==> src/rtl/ram_arbiter_mc.sv <==
// ram_arbiter_mc
// Arbitrates NCH effect cores onto one shared dual-port delay RAM
// (write port A, synchronous-read port B).
//   mode = 0 : exclusive ownership picked by effects_sel
//              (0 = standby, 1..NCH = channel sel-1, other values invalid).
//              When CLR_ON_SWITCH = 1, a change of owner first zero-fills
//              the whole RAM so the new effect never replays stale samples.
//   mode = 1 : round-robin time slicing among channels raising req.
// Ports
//   clk, rst                   : clock, synchronous active-high reset
//   effects_sel, mode, req     : arbitration controls
//   we_a_ch/dat_a_ch/adr_a_ch  : per-channel write port requests (packed)
//   adr_b_ch                   : per-channel read addresses (packed)
//   gnt                        : registered one-hot grant
//   dat_b_ch, dat_b_vld        : registered per-channel read data + strobe
//   status, busy               : registered status byte / clear-in-progress
//   adr_a, dat_a, we_a, adr_b  : registered RAM port drives
//   dat_b                      : RAM read data (one cycle after adr_b)
module ram_arbiter_mc #(
    parameter int NCH           = 4,
    parameter int AW            = 13,
    parameter int DW            = 8,
    parameter int SELW          = 3,
    parameter int CLR_ON_SWITCH = 1
) (
    input  logic                clk,
    input  logic                rst,
    input  logic [SELW-1:0]     effects_sel,
    input  logic                mode,
    input  logic [NCH-1:0]      req,
    input  logic [NCH-1:0]      we_a_ch,
    input  logic [NCH*DW-1:0]   dat_a_ch,
    input  logic [NCH*AW-1:0]   adr_a_ch,
    input  logic [NCH*AW-1:0]   adr_b_ch,
    output logic [NCH-1:0]      gnt,
    output logic [NCH*DW-1:0]   dat_b_ch,
    output logic [NCH-1:0]      dat_b_vld,
    output logic [7:0]          status,
    output logic                busy,
    output logic [AW-1:0]       adr_a,
    output logic [DW-1:0]       dat_a,
    output logic                we_a,
    output logic [AW-1:0]       adr_b,
    input  logic [DW-1:0]       dat_b
);

    localparam int OW = (NCH > 1) ? $clog2(NCH) : 1;

    typedef enum logic [2:0] {
        ST_IDLE  = 3'd0,
        ST_OWN   = 3'd1,
        ST_RR    = 3'd2,
        ST_CLEAR = 3'd3,
        ST_INVAL = 3'd4
    } state_e;

    // Registered state and outputs
    state_e              state_q,   state_d;
    logic [NCH-1:0]      gnt_q,     gnt_d;
    logic [7:0]          status_q,  status_d;
    logic                busy_q,    busy_d;
    logic [AW-1:0]       adr_a_q,   adr_a_d;
    logic [DW-1:0]       dat_a_q,   dat_a_d;
    logic                we_a_q,    we_a_d;
    logic [AW-1:0]       adr_b_q,   adr_b_d;
    logic [OW-1:0]       rr_last_q, rr_last_d;
    logic [OW-1:0]       last_own_q, last_own_d;
    logic                last_vld_q, last_vld_d;
    logic [OW-1:0]       clr_own_q, clr_own_d;
    // Owner tag pipeline: stage 1 aligns with adr_b, stage 2 with dat_b
    logic [NCH-1:0]      tag1_q,    tag2_q;
    logic [NCH*DW-1:0]   dat_b_ch_q, dat_b_ch_d;
    logic [NCH-1:0]      dat_b_vld_q;

    // Decoded selection
    logic                sel_zero_s;
    logic                sel_inval_s;
    logic [OW-1:0]       owner_s;
    logic                owner_new_s;
    logic                clr_same_s;
    logic                clr_last_s;
    logic                rr_hit_s;
    logic [OW-1:0]       rr_idx_s;

    // Decode effects_sel and track progress of an ongoing clear
    always_comb begin
        sel_zero_s  = (effects_sel == {SELW{1'b0}});
        sel_inval_s = (effects_sel > SELW'(NCH));
        owner_s     = OW'(effects_sel - SELW'(1));
        owner_new_s = !last_vld_q || (last_own_q != owner_s);
        // Same owner still selected while clearing: keep stepping addresses
        clr_same_s  = (state_q == ST_CLEAR) && (clr_own_q == owner_s);
        clr_last_s  = (adr_a_q == {AW{1'b1}});
    end

    // Round-robin search: first requester after rr_last_q, with wrap-around
    always_comb begin
        rr_hit_s = 1'b0;
        rr_idx_s = rr_last_q;
        for (int j = 0; j < NCH; j++) begin
            if (!rr_hit_s && req[j] && (OW'(j) > rr_last_q)) begin
                rr_hit_s = 1'b1;
                rr_idx_s = OW'(j);
            end else begin
                rr_hit_s = rr_hit_s;
            end
        end
        for (int j = 0; j < NCH; j++) begin
            if (!rr_hit_s && req[j] && (OW'(j) <= rr_last_q)) begin
                rr_hit_s = 1'b1;
                rr_idx_s = OW'(j);
            end else begin
                rr_hit_s = rr_hit_s;
            end
        end
    end

    // Next-state and next-output logic of the arbitration FSM
    always_comb begin
        state_d    = state_q;
        gnt_d      = {NCH{1'b0}};
        status_d   = 8'h00;
        busy_d     = 1'b0;
        adr_a_d    = {AW{1'b0}};
        dat_a_d    = {DW{1'b0}};
        we_a_d     = 1'b0;
        adr_b_d    = {AW{1'b0}};
        rr_last_d  = rr_last_q;
        last_own_d = last_own_q;
        last_vld_d = last_vld_q;
        clr_own_d  = clr_own_q;

        if (mode) begin
            state_d  = ST_RR;
            status_d = 8'h40;
            if (rr_hit_s) begin
                gnt_d[rr_idx_s] = 1'b1;
                we_a_d    = we_a_ch[rr_idx_s];
                adr_a_d   = adr_a_ch[rr_idx_s*AW +: AW];
                dat_a_d   = dat_a_ch[rr_idx_s*DW +: DW];
                adr_b_d   = adr_b_ch[rr_idx_s*AW +: AW];
                rr_last_d = rr_idx_s;
            end else begin
                rr_last_d = rr_last_q;
            end
        end else if (sel_zero_s) begin
            state_d = ST_IDLE;
        end else if (sel_inval_s) begin
            state_d  = ST_INVAL;
            status_d = 8'hD0;
        end else if ((CLR_ON_SWITCH != 0) && owner_new_s && !(clr_same_s && clr_last_s)) begin
            // New owner: zero-fill; a different owner mid-clear restarts at 0
            state_d   = ST_CLEAR;
            clr_own_d = owner_s;
            we_a_d    = 1'b1;
            busy_d    = 1'b1;
            status_d  = 8'h80;
            if (clr_same_s) begin
                adr_a_d = adr_a_q + AW'(1);
            end else begin
                adr_a_d = {AW{1'b0}};
            end
        end else begin
            state_d    = ST_OWN;
            gnt_d[owner_s] = 1'b1;
            we_a_d     = we_a_ch[owner_s];
            adr_a_d    = adr_a_ch[owner_s*AW +: AW];
            dat_a_d    = dat_a_ch[owner_s*DW +: DW];
            adr_b_d    = adr_b_ch[owner_s*AW +: AW];
            status_d   = 8'h01 << effects_sel;
            last_own_d = owner_s;
            last_vld_d = 1'b1;
        end
    end

    // Route returned RAM words to the lane tagged two cycles earlier
    always_comb begin
        dat_b_ch_d = dat_b_ch_q;
        for (int i = 0; i < NCH; i++) begin
            if (tag2_q[i]) begin
                dat_b_ch_d[i*DW +: DW] = dat_b;
            end else begin
                dat_b_ch_d[i*DW +: DW] = dat_b_ch_q[i*DW +: DW];
            end
        end
    end

    // FSM state, registered outputs and owner tag pipeline
    always_ff @(posedge clk) begin
        if (rst) begin
            state_q     <= ST_IDLE;
            gnt_q       <= {NCH{1'b0}};
            status_q    <= 8'h00;
            busy_q      <= 1'b0;
            adr_a_q     <= {AW{1'b0}};
            dat_a_q     <= {DW{1'b0}};
            we_a_q      <= 1'b0;
            adr_b_q     <= {AW{1'b0}};
            rr_last_q   <= OW'(NCH - 1);
            last_own_q  <= {OW{1'b0}};
            last_vld_q  <= 1'b0;
            clr_own_q   <= {OW{1'b0}};
            tag1_q      <= {NCH{1'b0}};
            tag2_q      <= {NCH{1'b0}};
            dat_b_ch_q  <= {(NCH*DW){1'b0}};
            dat_b_vld_q <= {NCH{1'b0}};
        end else begin
            state_q     <= state_d;
            gnt_q       <= gnt_d;
            status_q    <= status_d;
            busy_q      <= busy_d;
            adr_a_q     <= adr_a_d;
            dat_a_q     <= dat_a_d;
            we_a_q      <= we_a_d;
            adr_b_q     <= adr_b_d;
            rr_last_q   <= rr_last_d;
            last_own_q  <= last_own_d;
            last_vld_q  <= last_vld_d;
            clr_own_q   <= clr_own_d;
            tag1_q      <= gnt_d;
            tag2_q      <= tag1_q;
            dat_b_ch_q  <= dat_b_ch_d;
            dat_b_vld_q <= tag2_q;
        end
    end

    assign gnt       = gnt_q;
    assign status    = status_q;
    assign busy      = busy_q;
    assign adr_a     = adr_a_q;
    assign dat_a     = dat_a_q;
    assign we_a      = we_a_q;
    assign adr_b     = adr_b_q;
    assign dat_b_ch  = dat_b_ch_q;
    assign dat_b_vld = dat_b_vld_q;

endmodule

==> config.mk <==
export PLATFORM = asap7
export DESIGN_NAME = ram_arbiter_mc
export DESIGN_NICKNAME = d
export VERILOG_FILES = /design/src/rtl/ram_arbiter_mc.sv
export SDC_FILE = /design/constraint.sdc
export NUM_CORES = 1
export LEC_CHECK = 0
export ABC_AREA = 1
export BUFFER_PORTS_ARGS = -buffer_cell BUFx2_ASAP7_75t_R
export CELL_PAD_IN_SITES_DETAIL_PLACEMENT = 0
export CELL_PAD_IN_SITES_GLOBAL_PLACEMENT = 1
export CORE_MARGIN = 2.5
export CORE_UTILIZATION = 40
export CORNER = TC
export CTS_BUF_LIST = BUFx4_ASAP7_75t_R BUFx8_ASAP7_75t_R
export DETAILED_ROUTE_END_ITERATION = 12
export PLACE_DENSITY_LB_ADDON = 0.1
export SYNTH_ARGS = -nofsm -noshare
export SYNTH_HDL_FRONTEND = slang
export SYNTH_SLANG_ARGS = --single-unit
==> constraint.sdc <==
# times in ps, capacitances in fF
create_clock -name clk -period 370 [get_ports clk]
set_input_delay 0 -clock clk [delete_from_list [all_inputs] [get_ports clk]]
set_output_delay 0 -clock clk [all_outputs]
set_load 1 [all_outputs]
* Word-level counts from Yosys, hierarchy flattened
Cells that the tools add are included.
Widths: inputs -> output; s select.
** Storage, ports and cells
- Bits in registers :: 98
- Logic and storage cells :: 142
** Operators by class
- Add/subtract/negate cells :: 2
- Multipliers :: 2
- Order comparisons :: 11
- Eq/ne operators :: 4
- Shift-type cells :: 7
- Mux-type cells :: 57
- Bitwise logic cells :: 4
- Reductions and logical operators :: 33
** Operators by type and width (number)
- $shiftx 52x7->13 :: 4
- $mux 13 :: 11
- $shiftx 32x6->8 :: 2
- $mux 8 :: 7
- $mux 2 :: 10
- $mux 4 :: 5
- $logic_and 1x1->1 :: 17
- $mux 1 :: 17
- $mux 7 :: 2
- $add 13x1->13 const B :: 1
- $eq 13x13->1 const B :: 1
- $mul 2x4->6 const B :: 2
- $logic_not 1->1 :: 8
- $reduce_and 4->1 :: 2
- $shl 1x3->8 const A :: 1
- $lt 2x3->1 const B :: 2
- $reduce_or 5->1 :: 1
- $bmux 1 s2 :: 2
- $demux 1 s2 :: 2
- $ge 2x1->1 const B :: 2
- $gt 2x2->1 const A :: 2
- $le 2x2->1 const A :: 2
- $not 1->1 :: 4
- $reduce_or 4->1 :: 1
- 12 further kinds :: 12

* Logic depth before layout (Yosys ltp)
Gate-level depths: netlist of run 1.
- Depth after elaboration :: 32
- Mapped depth :: 13
- Mapped depth without buffers :: 11

* Least setup slack after synthesis of run 1
OpenSTA, ideal clock, no wires.
- Path type :: reg-to-reg
- Start :: reg rr_last_q[1]
- End :: reg adr_a_q[0] (netlist: adr_a[0])
- Library setup time :: 21.3 ps
- Arrival time :: 316.2 ps
- Setup slack :: 32.5 ps
- Stages on the path, launching flop included :: 14
- Clock period less this slack :: 337.5 ps
- Cell sequence :: DFFHQNx1 NAND2x1 OAI21x1 NOR2x1 NAND2x1 NOR2x2 NOR2x2 INVx2 BUFx6f BUFx6f NOR2x1 NOR2x1 NOR2x1 OAI21x1
** Between the ends
- Word-level cells in the longest chain between the ends :: 30
- Elaborated cells on any way between the ends :: 42
** Ends and longest elaborated chain
- from (decl) :: line 66 : logic [OW-1:0] rr_last_q, rr_last_d;
- from (signal assigned) :: line 199 : rr_last_q <= OW'(NCH - 1);
- from (signal assigned) :: line 216 : rr_last_q <= rr_last_d;
- $gt 1x2->1 :: line 101 : if (!rr_hit_s && req[j] && (OW'(j) > rr_last_q)) begin
- $logic_and 1x1->1 :: line 101
- $mux 1 :: line 101
- $logic_not 1->1 :: line 101
- $logic_and 1x1->1 (2 in series) :: line 101
- $mux 1 :: line 101
- $logic_not 1->1 :: line 101
- $logic_and 1x1->1 (2 in series) :: line 101
- [11 not listed]
- $mux 1 :: line 109 : if (!rr_hit_s && req[j] && (OW'(j) <= rr_last_q)) begin
- $logic_not 1->1 :: line 109
- $logic_and 1x1->1 (2 in series) :: line 109
- $mux 2 :: line 109
- $mul 2x4->6 :: line 139 : adr_a_d = adr_a_ch[rr_idx_s*AW +: AW];
- $shiftx 52x7->13 :: line 139
- $mux 13 * :: line 136 : if (rr_hit_s) begin
- $mux 13 * :: line 133 : if (mode) begin
- to (signal assigned) :: line 195 : adr_a_q <= {AW{1'b0}};
- to (signal assigned) :: line 212 : adr_a_q <= adr_a_d;
- to (decl) :: line 62 : logic [AW-1:0] adr_a_q, adr_a_d;
Every way passes the cells marked *; elsewhere a longest branch is shown, timed or not.
A chain may end at the register's enable or synchronous reset.

* Worst setup path after layout of run 1
- Start :: reg rr_last_q[1]
- End :: reg adr_a_q[11] (netlist: adr_a[11])
The elaborated chain is that of the path after synthesis.

==> results of run 1 <==
==> worst register-to-register path, delay by kind of cell, from the launching register on <==
family	cells	stage delay [ps]
compound gates	4	62
buf+inv	3	74
flops	1	74
simple gates	6	146
==> kinds of logic (layout without fill, tap and decap cells) <==
logic type	Yosys count	in the layout	synth area share
compound gates	293	293	0.338
simple gates	297	297	0.271
xor+xnor	12	12	0.0184
flops	98	98	0.273
other cells	1	2	0.000418
buf+inv	174	763	0.0987
==> metal layers <==
layer | GRT usage | up-vias | share of wire
M1 | - | 4093 | -
M2 | 0.186 | 5336 | 0.38
M3 | 0.156 | 602 | 0.44
M4 | 0.0455 | 159 | 0.12
M5 | 0.0403 | 0 | 0.065
M6 | 0 | 0 | 0
M7 | 0 | - | 0
==> registers in the layout (all words and copies together) (netlist names), 2 cells and up <==
name and cells:
dat_b_ch 32, dat_b_vld 4, status 8, last_own_q 2, adr_a 13, clr_own_q 2
rr_last_q 2, tag1_q 4, tag2_q 4, dat_a 8, adr_b 13, state_q 3
==> where the power goes <==
group / total [mW] / switching (mW) / internal (mW)
sequential: 0.348 / 0.0119 / 0.336
clock: 0.191 / 0.132 / 0.0591
combinational: 0.434 / 0.227 / 0.207
==> worst paths after layout <==
kind	startpoint	to	cells after the start	slack, ps
worst min register to register	tag1_q[1]$_SDFF_PP0_	tag2_q[1]$_SDFF_PP0_	1	51
worst max register to register	rr_last_q[1]$_SDFFE_PP1P_	adr_a[11]$_SDFF_PP0_	13	5
worst max-delay path	rr_last_q[1]$_SDFFE_PP1P_	adr_a[11]$_SDFF_PP0_	13	5
worst min-delay path	adr_b_ch[33]	adr_b[7]$_SDFF_PP0_	7	0.3
==> cells in the final DEF, fill, tap and decap left out, drive strengths merged, types with 15 or more instances in the layout <==
cell type,Yosys,routed
AO22,42,42
NAND2,125,125
NOR2,114,114
OA211,33,33
INV,108,113
BUF,66,648
NAND3,15,15
AOI21,81,81
OAI21,90,90
AO221,23,23
DFFHQN,98,98
==> repair_timing <==
item / 4_1_cts / 5_1_grt
setup endpoints to repair: 0 / 33
hold buffers: 244 / 121
endpoints found under the hold margin: 93 / 33
setup buffers: 0 / 4
gates resized for setup: 0 / 13
==> synthesized netlist by cell type (all sizes together), types with 3 or more instances <==
cell type and n:
OR3 4, OAI21 90, AND2 11, AO22 42
OA211 33, OA21 5, AO221 23, AOI211 4
OR4 3, NOR3 13, NAND3 15, NAND2 125
AND3 11, XOR2 11, BUF 66, AOI21 81
DFFHQN 98, INV 108, NOR2 114, AO21 12
==> metrics by stage <==
step / utilization / setup slack [ps] / std cells
global route: 0.597 / -5.53 / 1583
detailed placement: 0.480 / 32.3 / 1196
global placement: 0.480 / 34.6 / 1196
floorplan: - / 32.5 / 876
CTS: 0.558 / 2.20 / 1456
finish: 0.597 / 4.74 / 1583
==> layout make-up <==
type,instances,area [µm²]
clock buffers,9,0.919
tie cells,2,0.0875
well taps,118,3.44
repair buffers,639,48.2
fillers,1493,103
clock inverters,7,1.22
multi-input cells,602,65.7
flip-flops and latches,98,28.6
inverters,108,4.83
==> flow_metrics.tcl, run 1 <==
set metrics [dict create \
    syn_inst 875 \
    overflow 0 \
    clk_latency_ps 70 \
    drc_errors 0 \
    critPathMaxFanout 30 \
    die_area_um2 448 \
    cp_top_family "simple AND/OR/NAND/NOR gates" \
    synth_top_area_frac 0.273 \
    fin_nets 1618 \
    ys_ff_latch 98 \
    die_h_um 21.2 \
    synth.distinct_cells 35 \
    numCtsBuffers 9 \
    pin_count 242 \
    routedLengthm2_um 1320 \
    fin_skew_ps 5.97 \
    io_buffers 241 \
    cp.arrival_ps 424 \
    ys_seq_area_frac 0.273 \
    worst_hold_slack_ps 0.297 \
    critical_path_class "reg -> reg" \
    maxCapViolations 0 \
    synth_top_cell_by_area "DFFHQNx1" \
    yosysWarningCount 1 \
    syn_area_per_cell_um2 0.120 \
    ys_top_cells_by_area "DFFHQNx1, NAND2x1, OAI21x1" \
    cp_slowest_stage_delay_ps 74 \
    ys.flop_type "DFFHQNx1" \
    design_area_um2 153 \
    viasPerCell 6.44 \
    grt_first_pass_wirelength_um 4970 \
    tightest_slew_ps 149 \
    setup_viol 0 \
    m3_length_um 1540 \
    htree_levels 3 \
    period_share 0.987 \
    hold_viol 0 \
    grt_pass1_vias 9023 \
    maxSlewHeadroom 0.534 \
    holdCritPathClass "in -> reg" \
    async_flop_share 0 \
    routedWlPerCell_um 2.21 \
    drive_above_1_share 0.497 \
    cp-start-kind "flip-flop" \
    slew_violations 0 \
    root_buffer "BUFx4" \
    gp_congestion 0.560 \
    cp-end-kind "flip-flop" \
    rows 59 \
    grt_max_degree 60 \
    via_count 10200 \
    core_um2 256 \
    ctsLongestPathBuffers 2 \
    drt-total-wl_um 3490 \
    hpwl_um 2440 \
    area_delta_synth_final_pct 46.2 \
    detail-route-antenna-nets 0 \
    ir_drop_v 0.00326 \
    grt_usage 0.0867 \
    die_w_um 21.2 \
    cp_slowest_cell "DFFHQNx1" \
    period_needed_ps 365 \
    start_util 0.408 \
    p_leak_nw 132 \
    status "complete, no violations" \
    synth.cell_area_um2 105 \
    first_pass_iters 4 \
    dpl_cell_area_um2 123 \
    drt_iter0_drc 160 \
    wl_m4_um 408 \
    finalPower_mw 0.974 \
    antennaDiodeCount 0 \
    fmax_mhz 2740 \
    tns_ps 0 \
    required_ps 429 \
    cts_sinks 98 \
    cp_num_buf_inv 3 \
    power.density_nw_per_um2 6370 \
    rsz0062_at_grt "yes" \
    cts_tree "built" \
    path_cells "NOR2x1, OAI21x1, NOR2x1, NAND2x1, NOR2x2, NOR2x2, BUFx16f, NAND2x1, AOI21x1, BUFx2, OAI21x1, AOI21x1, BUFx2" \
    clkTransAtPathRegs_ps 38 \
]
(Power assumes the default switching activity.)
==> run 2, diff against run 1 <==
--- a/config.mk
+++ b/config.mk
@@ -14,7 +14,7 @@
 export CORNER = TC
 export CTS_BUF_LIST = BUFx4_ASAP7_75t_R BUFx8_ASAP7_75t_R
 export DETAILED_ROUTE_END_ITERATION = 12
-export PLACE_DENSITY_LB_ADDON = 0.1
+export PLACE_DENSITY_LB_ADDON = 0.12
 export SYNTH_ARGS = -nofsm -noshare
 export SYNTH_HDL_FRONTEND = slang
 export SYNTH_SLANG_ARGS = --single-unit
==> constraint.sdc (replaced) <==
# times in ps, capacitances in fF
create_clock -name clk -period 400 [get_ports clk]
set_input_delay 0 -clock clk [delete_from_list [all_inputs] [get_ports clk]]
set_output_delay 0 -clock clk [all_outputs]
set_load 1 [all_outputs]
==> flow_metrics.tcl, run 2 (synthesis results as in run 1) <==
set metrics [dict create \
    cp.arrival_ps 480 \
    rsz0062_at_grt "yes" \
    fmax_mhz 2390 \
    grt_first_pass_wirelength_um 5010 \
    cp_slowest_stage_delay_ps 75 \
    period_share 1.05 \
    io_buffers 241 \
    cp.depth 15 \
    r2r-end "adr_b[11]$_SDFF_PP0_" \
    critical_path_class "reg -> reg" \
    die_h_um 21.2 \
    numCtsBuffers 9 \
    drive_above_1_share 0.494 \
    die_w_um 21.2 \
    status "finished, violations left" \
    routedLengthm2_um 1260 \
    power.density_nw_per_um2 5980 \
    r2r_start "rr_last_q[1]$_SDFFE_PP1P_" \
    m3_length_um 1500 \
    finalPower_mw 0.905 \
    final_cell_mix "BUFx2, NAND2x1, NOR2x1, INVx1, DFFHQNx1" \
    first_pass_iters 4 \
    area_delta_synth_final_pct 44.7 \
    core_um2 256 \
    holdCritPathClass "in -> reg" \
    wl_m4_um 463 \
    tightest_slew_ps 154 \
    final_common_cell "BUFx2" \
    maxCapViolations 0 \
    cp_slowest_cell "DFFHQNx1" \
    drt-total-wl_um 3450 \
    rows 59 \
    largest_register_ffs 32 \
    grt_usage 0.0876 \
    hpwl_um 2410 \
    r2r.worst_path.cells 15 \
    viasPerCell 6.52 \
    grt_max_degree 60 \
    p_leak_nw 130 \
    htree_levels 3 \
    setup_viol 8 \
    clkTransAtPathRegs_ps 37 \
    fillers 1478 \
    root_buffer "BUFx4" \
    cp-end-kind "flip-flop" \
    ir_drop_v 0.00314 \
    via_count 10200 \
    start_util 0.408 \
    gp_congestion 0.544 \
    dpl_cell_area_um2 123 \
    required_ps 461 \
    critPathCapture "adr_b[11]$_SDFF_PP0_" \
    place_ws_ps 50.2 \
    ctsLongestPathBuffers 2 \
    fin_skew_ps 6.55 \
    cp-start-kind "flip-flop" \
    drc_errors 0 \
    detail-route-antenna-nets 0 \
    cp_top_family "simple AND/OR/NAND/NOR gates" \
    hold_viol 2 \
    postLayoutSetupSlackWorst_ps -18.4 \
    drt_iter0_drc 209 \
    slew_violations 0 \
    grt_pass1_vias 9101 \
    maxSlewHeadroom 0.518 \
    cts_sinks 98 \
    worst_hold_slack_ps -0.632 \
    period_needed_ps 418 \
    routedWlPerCell_um 2.20 \
    design_area_um2 151 \
    antennaDiodeCount 0 \
    critPathMaxFanout 47 \
    reg2reg_slack_ps -18 \
    die_area_um2 448 \
    cp-startpoint "rr_last_q[1]$_SDFFE_PP1P_" \
    pin_count 242 \
    cts_tree "built" \
    clk_latency_ps 71 \
    fin_nets 1603 \
    cp_num_buf_inv 5 \
    violations "negative hold slack, negative setup slack" \
    path_cells "NAND2x1, OAI21x1, NOR2x1, NAND2x1, NOR2x2, NOR2x2, INVx2, BUFx10, NOR2x2, NOR2x1, BUFx2, NOR2x1, BUFx2, OAI21x1, BUFx2" \
    overflow 0 \
]
[run 2: how the worst min path moves through the flow]
stage / startpoint / endpoint / slack [ps] / depth (start not counted)
floorplan: mode / tag1_q[2]$_SDFF_PP0_ / 13 / 2
global placement: effects_sel[2] / tag1_q[2]$_SDFF_PP0_ / 37 / 3
detailed placement: effects_sel[2] / tag1_q[2]$_SDFF_PP0_ / 37 / 3
CTS: adr_b_ch[34] / adr_b[8]$_SDFF_PP0_ / -31 / 4
global route: adr_b_ch[25] / adr_b[12]$_SDFF_PP0_ / 0.6 / 7
finish: adr_a_ch[35] / adr_a[9]$_SDFF_PP0_ / -0.6 / 6
[run 2: power breakdown]
group          total (mW)  switching [mW]  internal, mW
registers           0.322          0.0114         0.311
clock network       0.181           0.125        0.0564
logic               0.402           0.209         0.192
[run 2: repair_timing]
| item | in CTS | in global routing |
|---|---|---|
| hold buffers | 244 | 115 |
| endpoints found under the setup margin | 0 | 31 |
| hold endpoints to repair | 92 | 33 |
| resized for setup | 0 | 14 |
| setup buffers | 0 | 0 |
[run 2: through the flow]
step	TNS [ps]	instances	utilization
global route	-237	1568	0.591
floorplan	0	876	-
finish	-85.9	1568	0.591
CTS	0	1453	0.556
detailed placement	0	1193	0.478
global placement	0	1193	0.478
[run 2: metal layers]
metal	track usage	share of wire
M2	0.187	0.37
M3	0.154	0.43
M4	0.0534	0.13
M5	0.0387	0.065
M6	0	0
M7	0	0
[run 2: final cells by class]
type	count	area, µm²	area share
clock buffer	9	0.919	0.00607
tie	2	0.0875	0.000578
tap	118	3.44	0.0227
multi-input combinational	602	65.9	0.435
timing repair buffer	624	46.3	0.306
clock inverter	7	1.33	0.00876
inverter	108	4.83	0.0319
sequential	98	28.6	0.189
[run 2: worst reg2reg max path: cells and delay by family (launching register included)]
family                 cells  stage delay (ps)
AND/OR/NAND/NOR            8              198
buffers and inverters      5              104
flip-flops                 1               75
AO/OA/AOI/OAI              2               34
==> run 3, diff against run 2 <==
--- a/config.mk
+++ b/config.mk
@@ -14,6 +14,7 @@
 export CORNER = TC
 export CTS_BUF_LIST = BUFx4_ASAP7_75t_R BUFx8_ASAP7_75t_R
 export DETAILED_ROUTE_END_ITERATION = 12
+export HOLD_SLACK_MARGIN = 10.0
 export PLACE_DENSITY_LB_ADDON = 0.12
 export SYNTH_ARGS = -nofsm -noshare
 export SYNTH_HDL_FRONTEND = slang
==> flow_metrics.tcl, run 3 (synthesis results as in run 1) <==
set metrics [dict create \
    status "finished, violations left" \
    violations "negative setup slack" \
    fin_nets 1737 \
    via_count 10700 \
    largest_register_ffs 32 \
    drt-total-wl_um 3560 \
    fin_skew_ps 7.01 \
    antennaDiodeCount 0 \
    rows 59 \
    rsz0062_at_grt "yes" \
    cts_sinks 98 \
    grt_max_degree 60 \
    holdCritPathClass "in -> reg" \
    first_pass_iters 4 \
    maxSlewHeadroom 0.523 \
    core_um2 256 \
    viasPerCell 6.28 \
    start_util 0.408 \
    fillers 1425 \
    period_share 1.01 \
    grt_pass1_vias 9088 \
    r2r.worst_path.cells 15 \
    cp-start-kind "flip-flop" \
    slew_violations 0 \
    setup_viol 5 \
    maxCapViolations 0 \
    final_cell_mix "BUFx2, NAND2x1, NOR2x1, INVx1, DFFHQNx1" \
    die_w_um 21.2 \
    root_buffer "BUFx4" \
    area_delta_synth_final_pct 53.9 \
    overflow 0 \
    required_ps 456 \
    drive_above_1_share 0.535 \
    critical_path_class "reg -> reg" \
    htree_levels 3 \
    clk_latency_ps 71 \
    final_common_cell "BUFx2" \
    cts_tree "built" \
    fmax_mhz 2470 \
    gp_congestion 0.544 \
    power.density_nw_per_um2 5810 \
    grt_usage 0.0870 \
    detail-route-antenna-nets 0 \
    hold_path_depth 7 \
    clkTransAtPathRegs_ps 36 \
    hold_viol 0 \
    routedWlPerCell_um 2.09 \
    final_cell_count_no_fill 1702 \
    postLayoutSetupSlackWorst_ps -4.49 \
    finalPower_mw 0.936 \
    ir_drop_v 0.00326 \
    drt_iter0_drc 191 \
    dp_cells 1193 \
    ctsLongestPathBuffers 2 \
    pin_count 242 \
    drc_errors 0 \
    cp-end-kind "flip-flop" \
    numCtsBuffers 9 \
    tightest_slew_ps 153 \
    io_buffers 241 \
    design_area_um2 161 \
    die_h_um 21.2 \
    die_area_um2 448 \
    p_leak_nw 141 \
    hpwl_um 2410 \
    cp.arrival_ps 460 \
    grt_first_pass_wirelength_um 4980 \
    period_needed_ps 404 \
    dpl_cell_area_um2 123 \
    critPathMaxFanout 47 \
]
## run 3: changes by cell type in the layout (fill, tap and decap cells not counted)
| cell | before | now |
|---|---|---|
| BUFx4f | 0 | 1 |
| BUFx10 | 2 | 1 |
| NOR2x2 | 4 | 3 |
| NOR2x1 | 110 | 111 |
| BUFx4 | 11 | 10 |
| BUFx12f | 1 | 2 |
| BUFx3 | 18 | 19 |
| BUFx2 | 600 | 733 |
| NAND2x1 | 121 | 123 |
| NAND2x2 | 4 | 2 |
## run 3: where the power goes
part	switching, mW	total (mW)	internal, mW
Clock	0.125	0.182	0.0564
Combinational	0.217	0.432	0.215
Sequential	0.0114	0.322	0.311
## run 3: final timing paths
path / startpoint / to / slack, ps
max: rr_last_q[1]$_SDFFE_PP1P_ / dat_a[3]$_SDFF_PP0_ / -4
min: adr_a_ch[7] / adr_a[7]$_SDFF_PP0_ / 11
max reg2reg: rr_last_q[1]$_SDFFE_PP1P_ / dat_a[3]$_SDFF_PP0_ / -4
min reg2reg: tag1_q[2]$_SDFF_PP0_ / tag2_q[2]$_SDFF_PP0_ / 49
## run 3: area by class of cell
cell class	count	area, µm²	area share
tie	2	0.0875	0.000543
clock buffer	9	0.919	0.00570
clock inverter	7	1.33	0.00824
sequential	98	28.6	0.177
multi-input combinational	602	65.7	0.408
timing repair buffer	758	56.2	0.349
tap	118	3.44	0.0214
inverter	108	4.83	0.0300
## run 3: timing repair
action / 4_1_cts / 5_1_grt
hold endpoints to repair: 96 / 39
hold buffers: 245 / 247
setup buffers: 0 / 1
endpoints found under the setup margin: 0 / 27
gates resized for setup: 0 / 13
## run 3: critical path, stage by stage (launching register included)
cell and delay [ps]:
DFFHQNx1 75, NAND2x1 27, OAI21x1 23, NOR2x1 19
NAND2x1 18, NOR2x2 17, NOR2x2 17, INVx2 14
BUFx12f 24, NOR2x1 23, BUFx2 25, NOR2x1 10
BUFx2 20, NOR2x1 10, BUFx2 19, OAI21x1 11
## run 3: stage by stage
stage	setup WS (ps)	TNS [ps]	util	hold slack (ps)
final	-4.49	-9.18	0.628	10.9
after CTS	2.57	0	0.556	-34.6
after detailed placement	50.2	0	0.478	37.1
after global placement	50.9	0	0.478	37.0
after global routing	-15.2	-73.3	0.628	10.1
after floorplan	62.5	0	-	12.5
## run 3: metal layers
| metal | up-vias | global-route usage | wire length, µm |
|---|---|---|---|
| M1 | 4331 | - | - |
| M2 | 5535 | 0.186 | 1280 |
| M3 | 675 | 0.154 | 1590 |
| M4 | 151 | 0.0520 | 469 |
| M5 | 4 | 0.0379 | 218 |
| M6 | 0 | 0 | 0 |
| M7 | - | 0 | 0 |
